--- config.mk ---
export PLATFORM = asap7
export DESIGN_NAME = keypad_scanner
export DESIGN_NICKNAME = d
export VERILOG_FILES = /design/src/rtl/keypad_scanner_pkg.sv /design/src/rtl/keypad_debounce.sv /design/src/rtl/keypad_scanner.sv
export SDC_FILE = /design/constraint.sdc
export NUM_CORES = 1
export LEC_CHECK = 0
export ABC_CLOCK_PERIOD_IN_PS = 710
export BUFFER_PORTS_ARGS = -buffer_cell BUFx4_ASAP7_75t_R
export CORE_AREA = 0.5 0.5 8.8 9.8
export CORNER = WC
export DETAILED_ROUTE_END_ITERATION = 12
export DIE_AREA = 0 0 9.3 10.3
export GPL_TIMING_DRIVEN = 0
export PLACE_DENSITY = 0.8
export SLEW_MARGIN = 20
export SYNTH_ARGS = -nofsm -noshare
export SYNTH_HDL_FRONTEND = slang
export SYNTH_SLANG_ARGS = --single-unit
export TNS_END_PERCENT = 50
--- constraint.sdc ---
# times in ps, capacitances in fF
create_clock -name CLK -period 710 [get_ports CLK]
set_clock_uncertainty 5 [all_clocks]
set_input_delay 71 -clock CLK [delete_from_list [all_inputs] [get_ports CLK]]
set_output_delay 71 -clock CLK [all_outputs]
set_load 1 [all_outputs]
--- src/rtl/keypad_scanner_pkg.sv ---
// Shared definitions for the 4x4 hex keypad scanner.
//   SNAP_NONE  : 5-bit snapshot encoding meaning "no single key seen"
//                (bit 4 set); a valid key is {1'b0, hex_code}.
//   COL_RESET  : column drive pattern out of reset (column 0 driven low).
//   KEYMAP     : row/column position -> hex code, indexed by {row, col}.
//   count_lows : number of asserted bits in a 4-bit active-high vector.
//   low_index  : position of the lowest asserted bit (valid when exactly one).
package keypad_scanner_pkg;

  localparam logic [4:0] SNAP_NONE = 5'b1_0000;
  localparam logic [3:0] COL_RESET = 4'b1110;

  // Physical layout of the Pmod KYPD: row 0 reads 1 2 3 A left to right.
  localparam logic [3:0] KEYMAP [16] = '{
    4'h1, 4'h2, 4'h3, 4'hA,
    4'h4, 4'h5, 4'h6, 4'hB,
    4'h7, 4'h8, 4'h9, 4'hC,
    4'h0, 4'hF, 4'hE, 4'hD
  };

  function automatic logic [2:0] count_lows(input logic [3:0] lows);
    logic [2:0] n;
    n = 3'd0;
    for (int i = 0; i < 4; i++) begin
      n = n + {2'b00, lows[i]};
    end
    return n;
  endfunction

  function automatic logic [1:0] low_index(input logic [3:0] lows);
    logic [1:0] idx;
    casez (lows)
      4'b???1: idx = 2'd0;
      4'b??10: idx = 2'd1;
      4'b?100: idx = 2'd2;
      4'b1000: idx = 2'd3;
      default: idx = 2'd0;
    endcase
    return idx;
  endfunction

  function automatic logic [3:0] key_code(input logic [1:0] row, input logic [1:0] col);
    return KEYMAP[{row, col}];
  endfunction

endpackage

--- src/rtl/keypad_debounce.sv ---
// Snapshot debouncer for the keypad scanner.
//   clk, rst_n   : clock, asynchronous active-low reset
//   scan_done_i  : one-cycle strobe at the end of every full 4-column scan
//   snapshot_i   : result of that scan ({1'b0,code} or SNAP_NONE)
//   key_o        : hex code of the last accepted key (kept after release)
//   key_valid_o  : one-cycle pulse, the cycle after a new press is accepted
//   key_down_o   : high while the accepted key is still held
module keypad_debounce
  import keypad_scanner_pkg::*;
#(
  parameter int unsigned DEBOUNCE_SCANS = 4
) (
  input  logic       clk,
  input  logic       rst_n,
  input  logic       scan_done_i,
  input  logic [4:0] snapshot_i,
  output logic [3:0] key_o,
  output logic       key_valid_o,
  output logic       key_down_o
);

  localparam int unsigned CNT_W = $clog2(DEBOUNCE_SCANS + 1);
  localparam logic [CNT_W-1:0] CNT_MAX = CNT_W'(DEBOUNCE_SCANS);
  localparam logic [CNT_W-1:0] CNT_ONE = CNT_W'(1);

  logic [4:0]       cand_q, cand_d;
  logic [CNT_W-1:0] cnt_q, cnt_d;
  logic [4:0]       committed_q, committed_d;
  logic [3:0]       key_q, key_d;
  logic             key_down_q, key_down_d;
  logic             pend_q, pend_d;
  logic             key_valid_q, key_valid_d;

  // Candidate tracking and commit decision, evaluated once per full scan.
  always_comb begin
    cand_d      = cand_q;
    cnt_d       = cnt_q;
    committed_d = committed_q;
    key_d       = key_q;
    key_down_d  = key_down_q;
    pend_d      = 1'b0;
    // The pulse is delayed one cycle behind the KEY update.
    key_valid_d = pend_q;
    if (scan_done_i) begin
      if (snapshot_i == cand_q) begin
        if (cnt_q == CNT_MAX) begin
          cnt_d = cnt_q;
        end else begin
          cnt_d = cnt_q + CNT_ONE;
        end
      end else begin
        cand_d = snapshot_i;
        cnt_d  = CNT_ONE;
      end
      if ((cnt_d == CNT_MAX) && (cand_d != committed_q)) begin
        committed_d = cand_d;
        if (cand_d == SNAP_NONE) begin
          // Release: KEY keeps the last code, no pulse.
          key_down_d = 1'b0;
        end else begin
          // Fresh press or key-to-key roll: both count as a new press.
          key_d      = cand_d[3:0];
          key_down_d = 1'b1;
          pend_d     = 1'b1;
        end
      end else begin
        committed_d = committed_q;
      end
    end else begin
      cand_d = cand_q;
    end
  end

  // Debounce state and registered outputs.
  always_ff @(posedge clk or negedge rst_n) begin
    if (!rst_n) begin
      cand_q      <= SNAP_NONE;
      cnt_q       <= {CNT_W{1'b0}};
      committed_q <= SNAP_NONE;
      key_q       <= 4'h0;
      key_down_q  <= 1'b0;
      pend_q      <= 1'b0;
      key_valid_q <= 1'b0;
    end else begin
      cand_q      <= cand_d;
      cnt_q       <= cnt_d;
      committed_q <= committed_d;
      key_q       <= key_d;
      key_down_q  <= key_down_d;
      pend_q      <= pend_d;
      key_valid_q <= key_valid_d;
    end
  end

  assign key_o       = key_q;
  assign key_valid_o = key_valid_q;
  assign key_down_o  = key_down_q;

endmodule

--- src/rtl/keypad_scanner.sv ---
// 4x4 hex keypad scanner (Pmod KYPD).
//   CLK       : system clock
//   RESETN    : asynchronous active-low reset
//   ROW[3:0]  : row lines, active-low, asynchronous to CLK
//   COL[3:0]  : column drives, active-low, exactly one low at a time
//   KEY[3:0]  : hex code of the last accepted key
//   KEY_VALID : one-cycle pulse on each newly accepted press
//   KEY_DOWN  : high while the accepted key is held
// Each column is driven for SCAN_DIV cycles; rows are sampled on the last
// cycle of the column. A full scan yields a snapshot that feeds the debouncer.
module keypad_scanner
  import keypad_scanner_pkg::*;
#(
  parameter int unsigned SCAN_DIV       = 100000,
  parameter int unsigned DEBOUNCE_SCANS = 4
) (
  input  logic       CLK,
  input  logic       RESETN,
  input  logic [3:0] ROW,
  output logic [3:0] COL,
  output logic [3:0] KEY,
  output logic       KEY_VALID,
  output logic       KEY_DOWN
);

  localparam int unsigned DIV_W = (SCAN_DIV > 1) ? $clog2(SCAN_DIV) : 1;
  localparam logic [DIV_W-1:0] DIV_LAST = DIV_W'(SCAN_DIV - 1);
  localparam logic [DIV_W-1:0] DIV_ONE  = DIV_W'(1);

  logic [3:0]       row_meta_q, row_meta_d;
  logic [3:0]       row_sync_q, row_sync_d;
  logic [DIV_W-1:0] div_q, div_d;
  logic [1:0]       col_idx_q, col_idx_d;
  logic [3:0]       col_q, col_d;
  // Hits so far in this scan: 0, 1, or 2 meaning "two or more".
  logic [1:0]       hit_cnt_q, hit_cnt_d;
  logic [3:0]       hit_key_q, hit_key_d;

  logic [3:0] col_lows_s;
  logic [2:0] col_cnt_s;
  logic [1:0] col_hits_s;
  logic [3:0] col_key_s;
  logic [2:0] hit_sum_s;
  logic [1:0] total_s;
  logic [3:0] merged_key_s;
  logic [4:0] snapshot_s;
  logic       tc_s;
  logic       scan_done_s;

  // Classify the current column's rows and fold them into the scan result.
  always_comb begin
    col_lows_s  = ~row_sync_q;
    col_cnt_s   = count_lows(col_lows_s);
    col_key_s   = key_code(low_index(col_lows_s), col_idx_q);
    tc_s        = (div_q == DIV_LAST);
    scan_done_s = tc_s && (col_idx_q == 2'd3);
    if (col_cnt_s >= 3'd2) begin
      col_hits_s = 2'd2;
    end else begin
      col_hits_s = col_cnt_s[1:0];
    end
    hit_sum_s = {1'b0, hit_cnt_q} + {1'b0, col_hits_s};
    if (hit_sum_s >= 3'd2) begin
      total_s = 2'd2;
    end else begin
      total_s = hit_sum_s[1:0];
    end
    if (hit_cnt_q == 2'd0) begin
      merged_key_s = col_key_s;
    end else begin
      merged_key_s = hit_key_q;
    end
    // Ghosting / multi-press collapses to NONE, same as no key.
    if (total_s == 2'd1) begin
      snapshot_s = {1'b0, merged_key_s};
    end else begin
      snapshot_s = SNAP_NONE;
    end
  end

  // Synchronizer, divider, column sequencing and per-scan accumulation.
  always_comb begin
    row_meta_d = ROW;
    row_sync_d = row_meta_q;
    div_d      = div_q;
    col_idx_d  = col_idx_q;
    col_d      = col_q;
    hit_cnt_d  = hit_cnt_q;
    hit_key_d  = hit_key_q;
    if (tc_s) begin
      div_d     = {DIV_W{1'b0}};
      col_idx_d = col_idx_q + 2'd1;
      col_d     = ~(4'b0001 << col_idx_d);
      if (scan_done_s) begin
        hit_cnt_d = 2'd0;
        hit_key_d = 4'h0;
      end else begin
        hit_cnt_d = total_s;
        hit_key_d = merged_key_s;
      end
    end else begin
      div_d = div_q + DIV_ONE;
    end
  end

  // Scanner state registers.
  always_ff @(posedge CLK or negedge RESETN) begin
    if (!RESETN) begin
      row_meta_q <= 4'hF;
      row_sync_q <= 4'hF;
      div_q      <= {DIV_W{1'b0}};
      col_idx_q  <= 2'd0;
      col_q      <= COL_RESET;
      hit_cnt_q  <= 2'd0;
      hit_key_q  <= 4'h0;
    end else begin
      row_meta_q <= row_meta_d;
      row_sync_q <= row_sync_d;
      div_q      <= div_d;
      col_idx_q  <= col_idx_d;
      col_q      <= col_d;
      hit_cnt_q  <= hit_cnt_d;
      hit_key_q  <= hit_key_d;
    end
  end

  assign COL = col_q;

  keypad_debounce #(
    .DEBOUNCE_SCANS(DEBOUNCE_SCANS)
  ) u_debounce (
    .clk        (CLK),
    .rst_n      (RESETN),
    .scan_done_i(scan_done_s),
    .snapshot_i (snapshot_s),
    .key_o      (KEY),
    .key_valid_o(KEY_VALID),
    .key_down_o (KEY_DOWN)
  );

endmodule

==> results of run 1 <==
area by class of cell:
| cell class | instances | area [µm²] | share of cell area [%] |
|---|---|---|---|
| Buffer | 10 | 0.773 | 1.47 |
| Clock buffer | 13 | 1.15 | 2.18 |
| Clock inverter | 2 | 0.160 | 0.304 |
| Inverter | 38 | 1.66 | 3.15 |
| Multi-Input combinational cell | 192 | 20.4 | 38.7 |
| Sequential cell | 57 | 21.6 | 41.0 |
| Tap cell | 68 | 1.98 | 3.76 |
| Tie cell | 57 | 2.49 | 4.73 |
| Timing Repair Buffer | 28 | 2.48 | 4.70 |
metal layers:
| layer | vias up | GRT usage [%] | part of all wire, % |
|---|---|---|---|
| M5 | 0 | 3.28 | 2.0 |
| M4 | 19 | 2.94 | 6.9 |
| M6 | 0 | 0 | 0 |
| M2 | 1645 | 21.1 | 36 |
| M7 | - | 0 | 0 |
| M1 | 1142 | - | - |
| M3 | 130 | 20.6 | 55 |
state kept, by name, indices dropped and copies added (netlist names):
signal	cells
COL	4
row_sync_q	4
hit_key_q	4
u_debounce.key_down_o	1
u_debounce.key_valid_o	1
u_debounce.cnt_q	3
div_q	17
row_meta_q	4
u_debounce.key_o	4
hit_cnt_q	2
u_debounce.cand_q	5
u_debounce.committed_q	5
col_idx_q	2
u_debounce.key_valid_d	1
what timing repair did:
action / CTS / global route
endpoints found under the hold margin: 4 / 4
setup endpoints to repair: 0 / 1
hold buffers: 4 / 4
setup buffers: 0 / 5
through the flow:
stage / instance area [µm²] / std cells
floorplan: 46.9 / 354
global placement: 50.5 / 437
detailed placement: 50.5 / 437
CTS: 52.1 / 456
global route: 52.7 / 465
finish: 52.7 / 465
cell families (layout without fill, tap and decap cells):
kind of cell	Yosys count	count (layout)	synth area share, %
simple gates	96	96	20.0
compound gates	79	79	19.8
flops	57	57	48.6
buf+inv	48	91	5.47
xor+xnor	16	16	5.77
fa+ha+maj	1	1	0.295
other cells	1	57	0.0983
worst max-delay path: stages, from the launching register on:
cell and delay [ps]:
DFFASRHQNx1 110, OR5x1 82, BUFx3 41, OR3x1 57, OR2x2 48, OR3x1 65, OR3x1 67, OR3x1 61
OR2x2 48, XOR2x2 51, AND2x2 28
power by group:
part	switching (mW)	leakage, nW	internal, mW
logic	0.00647	470	0.00367
clock network	0.0257	19.4	0.0204
registers	0.000605	112	0.0442
synth_stat cells (all sizes together):
library cell / instances
AND2: 18
AND3: 15
AND4: 8
AO21: 26
AO221: 2
AO31: 1
AOI21: 6
AOI211: 2
AOI22: 1
AOI221: 2
BUF: 10
DFFASRHQN: 57
INV: 38
MAJ: 1
NAND2: 13
NAND3: 1
NOR2: 11
NOR3: 3
OA21: 26
OA211: 3
OA221: 1
OA31: 1
OAI21: 8
OR2: 5
OR3: 17
OR4: 3
OR5: 2
TIEHI: 1
XNOR2: 9
XOR2: 7
final timing paths:
check	to	slack, ps	cells after the start
worst max-delay path	div_q[15]	15	10
worst min-delay path	div_q[2]	4	1
worst max register to register	div_q[15]	15	10
worst min register to register	row_sync_q[0]	52	1
max in group asynchronous	COL[2]	565	1
min in group CLK	row_meta_q[2]	31	3
cell usage in the layout, fill, tap and decap left out, drive strengths merged, types with 7 or more instances in the layout:
cell,Yosys,final
AND2,18,18
AND3,15,15
AND4,8,8
AO21,26,26
BUF,10,51
DFFASRHQN,57,57
INV,38,40
NAND2,13,13
NOR2,11,11
OA21,26,26
OAI21,8,8
OR3,17,17
TIEHI,1,57
XNOR2,9,9
XOR2,7,7
==> summary.txt, run 1 <==
Run status
  • Status: finished, final reports clean

GRT
  • GRT Util Overall: 9.77%
  • GRT overflow: 0
  • Largest net degree at the start of global routing: 58
  • Global-route wire length before repair: 1180 µm
  • Vias in the first global route: 2775

Logic synthesis
  • Flops & latches, synth: 57
  • Synth top area share: 48.6%
  • Yosys warns: 1
  • Mapped Cells: 298
  • Cells taking the most area after synthesis: DFFASRHQNx1 49%, OA21x2 6.0%, AO21x1 4.9%
  • Synthesized area: 44.5 µm²
  • Post-Syn Area per Cell: 0.149 µm²
  • Synth area leader: DFFASRHQNx1
  • Post-synth cell types: 32
  • Share of the yosys chip area belonging to registers: 48.6%

Worst setup path
  • Critical R2R Launch: div_q[2]
  • Crit-path max FO: 5
  • Setup CP Type: reg2reg
  • Worst Setup Start Kind: flop
  • Worst path required time: 767 ps
  • Crit. Startpoint: div_q[2]
  • Arrival time worst endpoint: 752 ps
  • Crit end category: flop

STA
  • RSZ-0062 raised after global routing: false
  • Least-Margin Pin Slew: 228 ps
  • Period minus WS final: 695 ps
  • WHS: 4.40 ps
  • Post-route clock period utilization: 97.9%
  • Final Hold Fails: 0
  • Final critical-path setup slack: 14.9 ps
  • Fmax: 1440 MHz
  • Rel. slew slack: 28.7%
  • Final setup vio count: 0
  • Final Max Slew Viols: 0
  • Setup TNS: 0 ps

Detailed routing
  • M3 routed WL: 393 µm
  • Post-DR vias/cell: 6.31
  • Drt drc: 0
  • Iteration-0 DRC Markers: 30
  • M2 wire length: 257 µm
  • M4 WL: 49 µm
  • DRT antenna net count: 0
  • TritonRoute pass-1 iters: 3
  • Final WL: 715 µm
  • Total number of vias: 2936
  • Wirelength per Cell: 1.54 µm

Place
  • Gpl congestion: 0.527
  • Port Buffers: 15
  • Dpl ws: 17.1 ps
  • Post-DP HPWL: 507 µm

Pwr
  • Power density cells: 1930 mW/mm²
  • Maximum VDD drop: 633 µV
  • Pleak: 601 nW
  • Total power: 0.102 mW

Clock network
  • Maximum clock insertion buffer count: 2
  • H-tree depth: 3
  • Clock transition at path regs: 45 ps
  • Clock tree root buffer cell: BUFx2
  • Clock sinks: 57
  • Total CTS buffers: 9
  • Clk Latency, worst-skew pair: 93 ps
  • CTS resizes: 0
  • TritonCTS clock tree: done

Floorplan
  • FP Rows: 34
  • Die Area: 95.8 µm²
  • Die height: 10.3 µm
  • Die width: 9.30 µm
  • Core Area: 75.3 µm²
  • Starting density of the core: 59.1%
  • IO Count: 16

Cells and area
  • Core Util, Final: 70.0%
  • Ant diodes: 0
  • Area grow syn2layout: 18.5%
  • Filler instances: 409
  • Ratio of cells with drive above 1 in the final layout: 31.7%
  • Final nets: 399

Worst hold path
  • Hold Path Class: in2async

Job
  • Max-cap violations: 0
Note: power is estimated with default switching activity, not from simulation.
==> inputs of run 2 (changes only) <==
Settings changed: BUFFER_PORTS_ARGS -buffer_cell BUFx4_ASAP7_75t_R to -buffer_cell BUFx2_ASAP7_75t_R, CORE_AREA 0.5 0.5 8.8 9.8 to 0.5 0.5 9.9 11.1, DIE_AREA 0 0 9.3 10.3 to 0 0 10.4 11.6, PLACE_DENSITY 0.8 to default, SLEW_MARGIN 20 to default.
==> run 2 against run 1 <==
Die area grew 26%. Critical path depth is the same. Core utilization shrank 16 points. Sequential share of layout area shrank 0.58 points. Non-clock buffer count grew 3. Final cell count grew 3.0%. Routed wire length grew 5.3%. Hold slack gained 12 ps. Sequential power is essentially flat. Via count shrank 0.14%. Power grew 8.8%. Highest routed layer unchanged.
==> summary.txt, run 2 (synthesis gave the netlist of run 1 again) <==
Cells and area
  • Biggest register: div_q
  • Area of the multi-input gates: 20.4 µm² (unchanged)
  • Ratio of cells with drive above 1 in the final layout: 32.4% (+0.68 points)
  • Filler instances: 551 (+35%)
  • Top flop regs: div_q: 17 flops, u_debounce.cand_q: 5 flops, u_debounce.committed_q: 5 flops
  • Most frequent cells in the layout: 57 x DFFASRHQNx1, 57 x TIEHIx1, 45 x BUFx2, 38 x INVx1, 26 x OA21x2
  • Ant diodes: 0 (unchanged)
  • Max reg flops: 17 (unchanged)
  • Register Area: 21.6 µm² (unchanged)
  • Area grow syn2layout: 20.2%
  • Final nets: 402 (+0.75%)

STA
  • Final critical-path setup slack: 25.0 ps (+10.1 ps)
  • Least-Margin Pin Slew: 126 ps (-102 ps)
  • Period minus WS final: 685 ps (-10.1 ps)
  • Setup TNS: 0 ps (unchanged)
  • Post-route clock period utilization: 96.5% (-1.4 points)
  • Final setup vio count: 0 (unchanged)
  • Rel. slew slack: 60.7% (+32 points)
  • Final Hold Fails: 0 (unchanged)
  • Final Max Slew Viols: 0 (unchanged)
  • RSZ-0062 raised after global routing: false
  • Fmax: 1460 MHz (+1.5%)

Place
  • Port Buffers: 15 (unchanged)
  • Dpl ws: 26.4 ps (+9.28 ps)
  • Post-DP HPWL: 542 µm (+6.8%)
  • Gpl congestion: 0.524 (-0.46%)

GRT
  • Vias in the first global route: 2795 (+0.72%)
  • Largest net degree at the start of global routing: 26 (-55%)
  • GRT overflow: 0 (unchanged)
  • GRT Util Overall: 8.38% (-1.4 points)
  • Global-route wire length before repair: 1290 µm (+8.8%)

Worst hold path
  • Hold Path Class: in2reg
  • Critical hold path startpoint: ROW[1]

Detailed routing
  • Drt drc: 0 (unchanged)
  • Final WL: 753 µm (+5.3%)
  • Wirelength per Cell: 1.57 µm (+2.2%)
  • Post-DR vias/cell: 6.12 (-3.1%)
  • TritonRoute pass-1 iters: 3 (unchanged)
  • DRT antenna net count: 0 (unchanged)
  • Total number of vias: 2932 (-0.14%)
  • Iteration-0 DRC Markers: 60 (+100%)

Clock network
  • Clock transition at path regs: 48 ps (+3 ps)
  • Clock sinks: 57 (unchanged)
  • Clk Latency, worst-skew pair: 97 ps (+4 ps)
  • TritonCTS clock tree: done
  • Maximum clock insertion buffer count: 2 (unchanged)
  • H-tree depth: 3 (unchanged)
  • Clock tree root buffer cell: BUFx2
  • CTS resizes: 0 (unchanged)
  • Total CTS buffers: 9 (unchanged)

Run status
  • Status: finished, final reports clean

Floorplan
  • FP Rows: 39 (+15%)
  • Die height: 11.6 µm (+13%)
  • IO Count: 16 (unchanged)
  • Starting density of the core: 45.2% (-14 points)
  • Die Area: 121 µm² (+26%)
  • Core Area: 98.4 µm² (+31%)
  • Die width: 10.4 µm (+12%)

Pwr
  • Power density cells: 2070 mW/mm² (+7.3%)
  • Pleak: 597 nW (-0.71%)
  • Maximum VDD drop: 818 µV (+29%)

Worst setup path
  • Crit. Startpoint: div_q[2]
  • Max stage delay on crit path: 115 ps (+4 ps)
  • Cell chain of the critical path: OR5x1 -> BUFx3 -> OR3x1 -> OR2x2 -> OR3x1 -> OR3x1 -> OR3x1 -> OR2x2 -> XOR2x2 -> AND2x2
  • Arrival time worst endpoint: 748 ps (-4 ps)
  • Top delay family on crit path: simple AND/OR/NAND/NOR gates
  • Critical R2R Launch: div_q[2]
  • Worst path required time: 773 ps (+6 ps)
  • Max stage delay cell, worst path: DFFASRHQNx1
  • CP Buf/Inv Count: 1 (unchanged)
  • Top cell by count, worst path: OR3x1
  • Crit end category: flop
  • Crit-path max FO: 5 (unchanged)
  • Worst Setup Start Kind: flop
  • Setup CP Type: reg2reg

Job
  • Max-cap violations: 0 (unchanged)
run 2: per-layer routing:
metal / up-vias / global-route usage, % / wire length (µm)
M7: - / 0 / 0
M6: 0 / 0 / 0
M5: 0 / 3.09 / 16
M4: 18 / 2.45 / 40
M3: 104 / 17.3 / 397
M2: 1661 / 18.3 / 298
M1: 1149 / - / -
run 2: cell type report:
type                    instances  share of cell area (%)
plain buffers                  10                    1.44
clock buffers                  13                    2.51
clock inverters                 3                   0.436
inverters                      38                    3.11
multi-input cells             192                    38.2
flip-flops and latches         57                    40.4
well taps                      78                    4.25
tie cells                      57                    4.66
repair buffers                 31                    5.02
run 2: per-stage QoR:
step | total power, mW | hold slack (ps) | area, µm² | cells | utilization (%)
after global routing | 0.115 | 6.01 | 53.5 | 479 | 54.4
after floorplan | 0.0535 | 23.2 | 46.9 | 354 | -
after detailed placement | 0.0570 | 62.8 | 50.9 | 449 | 51.7
after global placement | 0.0561 | 62.2 | 50.3 | 447 | 51.1
after CTS | 0.112 | 1.16 | 53.2 | 475 | 54.1
final | 0.111 | 16.2 | 53.5 | 479 | 54.4
run 2: worst reg2reg max path: stages (launching register included):
cell and delay (ps):
DFFASRHQNx1 115, OR5x1 78, BUFx3 38, OR3x1 57
OR2x2 48, OR3x1 64, OR3x1 66, OR3x1 60
OR2x2 48, XOR2x2 52, AND2x2 28
run 2: repair_timing:
item                                    in CTS  in global routing
hold buffers                                10                  1
setup buffers                                0                  3
endpoints found under the hold margin       21                 15
endpoints found under the setup margin       0                  1
run 2: report_power, final:
group	switching [mW]	internal (mW)
sequential	0.000597	0.0442
combinational	0.00664	0.00431
clock	0.0281	0.0263
total	0.0353	0.0748
run 2: path summary, 6_finish.rpt:
| path | endpoint | slack, ps | cells after the start |
|---|---|---|---|
| setup / recovery | div_q[15] | 25 | 10 |
| hold / removal | row_meta_q[1] | 16 | 3 |
| setup reg to reg | div_q[15] | 25 | 10 |
| hold reg to reg | u_debounce.key_valid_o | 62 | 1 |
| max in group asynchronous | row_meta_q[0] | 576 | 5 |
| min in group asynchronous | u_debounce.key_valid_d | 26 | 4 |
==> inputs of run 3 (changes only) <==
Settings changed: CTS_BUF_LIST from default to BUFx8_ASAP7_75t_R.
==> run 3 against run 2 <==
Routed wire length is 1.1% lower. Clock power rose by 20%. Power rose by 10%. Global-route usage hardly changed. Sequential power rose by 1%. Non-clock buffer count decreased by 9. First-iteration DRC count shrank 15%. Critical path depth unchanged. Core utilization down 0.21 points. Fmax decreased by 0.30%. Via count down 1.2%. Largest cell class unchanged. Die area is the same.
==> summary.txt, run 3 (synthesis gave the netlist of run 1 again) <==
Pwr
  • Gate power share: 9.0% (-1.3 points)
  • P_int: 0.0846 mW (+13%)
  • Pleak: 596 nW (-0.16%)
  • Clock power share: 53.7% (+4.6 points)
  • Power density cells: 2280 mW/mm² (+10%)
  • Total power: 0.122 mW (+10%)
  • Seq pwr share: 37.3% (-3.3 points)
  • Sw power: 0.0364 mW (+3.2%)
  • Switching share of power: 29.9% (-1.9 points)
  • Maximum VDD drop: 886 µV (+8.4%)

Cells and area
  • Fin cells: 470 (-1.9%)
  • Filler instances: 543 (-1.5%)
  • Final instance area: 53.3 µm² (-0.38%)
  • Top flop regs: div_q: 17 flops, u_debounce.cand_q: 5 flops, u_debounce.committed_q: 5 flops
  • Area grow syn2layout: 19.7%
  • Ant diodes: 0 (unchanged)
  • Ratio of cells with drive above 1 in the final layout: 30.6% (-1.8 points)
  • Biggest register: div_q
  • Most frequent cells in the layout: 57 x DFFASRHQNx1, 57 x TIEHIx1, 39 x INVx1, 26 x BUFx2, 26 x OA21x2
  • Max reg flops: 17 (unchanged)
  • Final nets: 393 (-2.2%)

Worst setup path
  • Reg-to-reg setup timing slack: 23 ps (-2 ps)
  • Worst Setup Start Kind: flop
  • R2R cell count: 10 (unchanged)
  • Critical R2R Launch: div_q[1]
  • Top delay family on crit path: simple AND/OR/NAND/NOR gates
  • CP Buf/Inv Count: 1 (unchanged)
  • Max stage delay on crit path: 112 ps (-3 ps)
  • Crit path capture: div_q[15]
  • Arrival time worst endpoint: 726 ps (-23 ps)
  • Max stage delay cell, worst path: DFFASRHQNx1
  • Crit. Startpoint: div_q[1]
  • Worst R2R End: div_q[15]
  • CP Depth: 10 (unchanged)
  • Setup CP Type: reg2reg
  • Crit end category: flop
  • Top cell by count, worst path: OR3x1
  • Worst path required time: 749 ps (-25 ps)
  • Cell chain of the critical path: OR5x1 -> BUFx3 -> OR3x1 -> OR2x2 -> OR3x1 -> OR3x1 -> OR3x1 -> OR2x2 -> XOR2x2 -> AND2x2
  • Crit-path max FO: 5 (unchanged)

Floorplan
  • Starting density of the core: 45.2% (unchanged)
  • Core Area: 98.4 µm² (unchanged)
  • IO Count: 16 (unchanged)
  • Die width: 10.4 µm (unchanged)
  • FP Rows: 39 (unchanged)
  • Die height: 11.6 µm (unchanged)
  • Die Area: 121 µm² (unchanged)

Clock network
  • Clk Latency, worst-skew pair: 75 ps (-22 ps)
  • Clock sinks: 57 (unchanged)
  • Total CTS buffers: 9 (unchanged)
  • H-tree depth: 3 (unchanged)
  • Maximum clock insertion buffer count: 2 (unchanged)
  • TritonCTS clock tree: done
  • Clock transition at path regs: 21 ps (-26 ps)
  • Clock tree root buffer cell: BUFx8
  • Setup Buffers After CTS: 0 (unchanged)
  • CTS resizes: 0 (unchanged)

STA
  • Final Max Slew Viols: 0 (unchanged)
  • Period minus WS final: 687 ps (+2.03 ps)
  • Least-Margin Pin Slew: 124 ps (-2.35 ps)
  • Rel. slew slack: 61.4% (+0.73 points)
  • Setup TNS: 0 ps (unchanged)
  • Final setup vio count: 0 (unchanged)
  • Fmax: 1460 MHz (-0.30%)
  • WHS: 15.7 ps (-0.555 ps)
  • RSZ-0062 raised after global routing: false
  • Post-route clock period utilization: 96.8% (+0.29 points)
  • Final Hold Fails: 0 (unchanged)

Detailed routing
  • Final WL: 745 µm (-1.1%)
  • Drt drc: 0 (unchanged)
  • Iteration-0 DRC Markers: 51 (-15%)
  • TritonRoute pass-1 iters: 4 (+1)
  • Total number of vias: 2898 (-1.2%)
  • Post-DR vias/cell: 6.17 (+0.73%)
  • Wirelength per Cell: 1.59 µm (+0.83%)
  • DRT antenna net count: 0 (unchanged)

Place
  • Placed Instances: 449 (unchanged)
  • Post-DP HPWL: 542 µm (unchanged)
  • Dpl cell area: 50.9 µm² (unchanged)
  • Port Buffers: 15 (unchanged)
  • Gpl congestion: 0.524 (unchanged)

GRT
  • Largest net degree at the start of global routing: 26 (unchanged)
  • Global-route wire length before repair: 1280 µm (-0.31%)
  • GRT overflow: 0 (unchanged)
  • Vias in the first global route: 2769 (-0.93%)
  • GRT Util Overall: 8.34% (-0.041 points)

Run status
  • Status: finished, final reports clean

Job
  • Max-cap violations: 0 (unchanged)

Worst hold path
  • Hold Path Class: in2async
-- run 3: cell count changes in the layout (fill, tap and decap cells not counted) --
cell,change
BUFx2,-19
INVx1,+1
BUFx8,+9
BUFx10,-3
INVx2,+3
-- run 3: stage by stage --
step	util, %	setup WS, ps
after floorplan	-	50.3
after global placement	51.1	28.9
after detailed placement	51.7	26.4
after CTS	54.2	21.4
after global routing	54.2	5.76
final	54.2	22.9
-- run 3: worst min-delay path by stage --
stage                  start  slack (ps)                     end
6_report              RESETN          16  u_debounce.key_valid_o
5_1_grt               RESETN          14  u_debounce.key_valid_o
4_1_cts               RESETN          15  u_debounce.key_valid_o
3_5_place_dp   row_meta_q[2]          63           row_sync_q[2]
3_3_place_gp   row_meta_q[3]          62           row_sync_q[3]
2_1_floorplan         RESETN          23                  COL[1]
-- run 3: power groups by stage --
stage	Sequential, mW	Combinational (mW)	Clock (mW)
2_1_floorplan	0.0463	0.00726	0
3_3_place_gp	0.0464	0.00975	0
3_5_place_dp	0.0464	0.0106	0
4_1_cts	0.0454	0.0110	0.0667
5_1_grt	0.0454	0.0118	0.0695
6_report	0.0454	0.0110	0.0653
-- run 3: area by class of cell --
| class | instances | area, µm² | area share, % |
|---|---|---|---|
| Tie cell | 57 | 2.49 | 4.68 |
| Sequential cell | 57 | 21.6 | 40.6 |
| Clock inverter | 7 | 0.452 | 0.848 |
| Tap cell | 78 | 2.27 | 4.27 |
| Clock buffer | 9 | 1.57 | 2.96 |
| Multi-Input combinational cell | 192 | 20.4 | 38.3 |
| Timing Repair Buffer | 22 | 2.03 | 3.80 |
| Buffer | 10 | 0.773 | 1.45 |
| Inverter | 38 | 1.66 | 3.12 |
-- run 3: what timing repair did --
action | in CTS | in global routing
endpoints found under the hold margin | 19 | 0
hold buffers | 5 | 0
setup endpoints to repair | 0 | 0
-- run 3: per-layer routing --
layer / share of wire (%) / global-route usage [%] / wire length (µm) / up-vias
M4: 5.5 / 2.06 / 41 / 19
M6: 0 / 0 / 0 / 0
M5: 2.4 / 3.40 / 18 / 0
M7: 0 / 0 / 0 / -
M3: 53 / 17.2 / 392 / 119
M1: - / - / - / 1131
M2: 39 / 18.3 / 291 / 1629
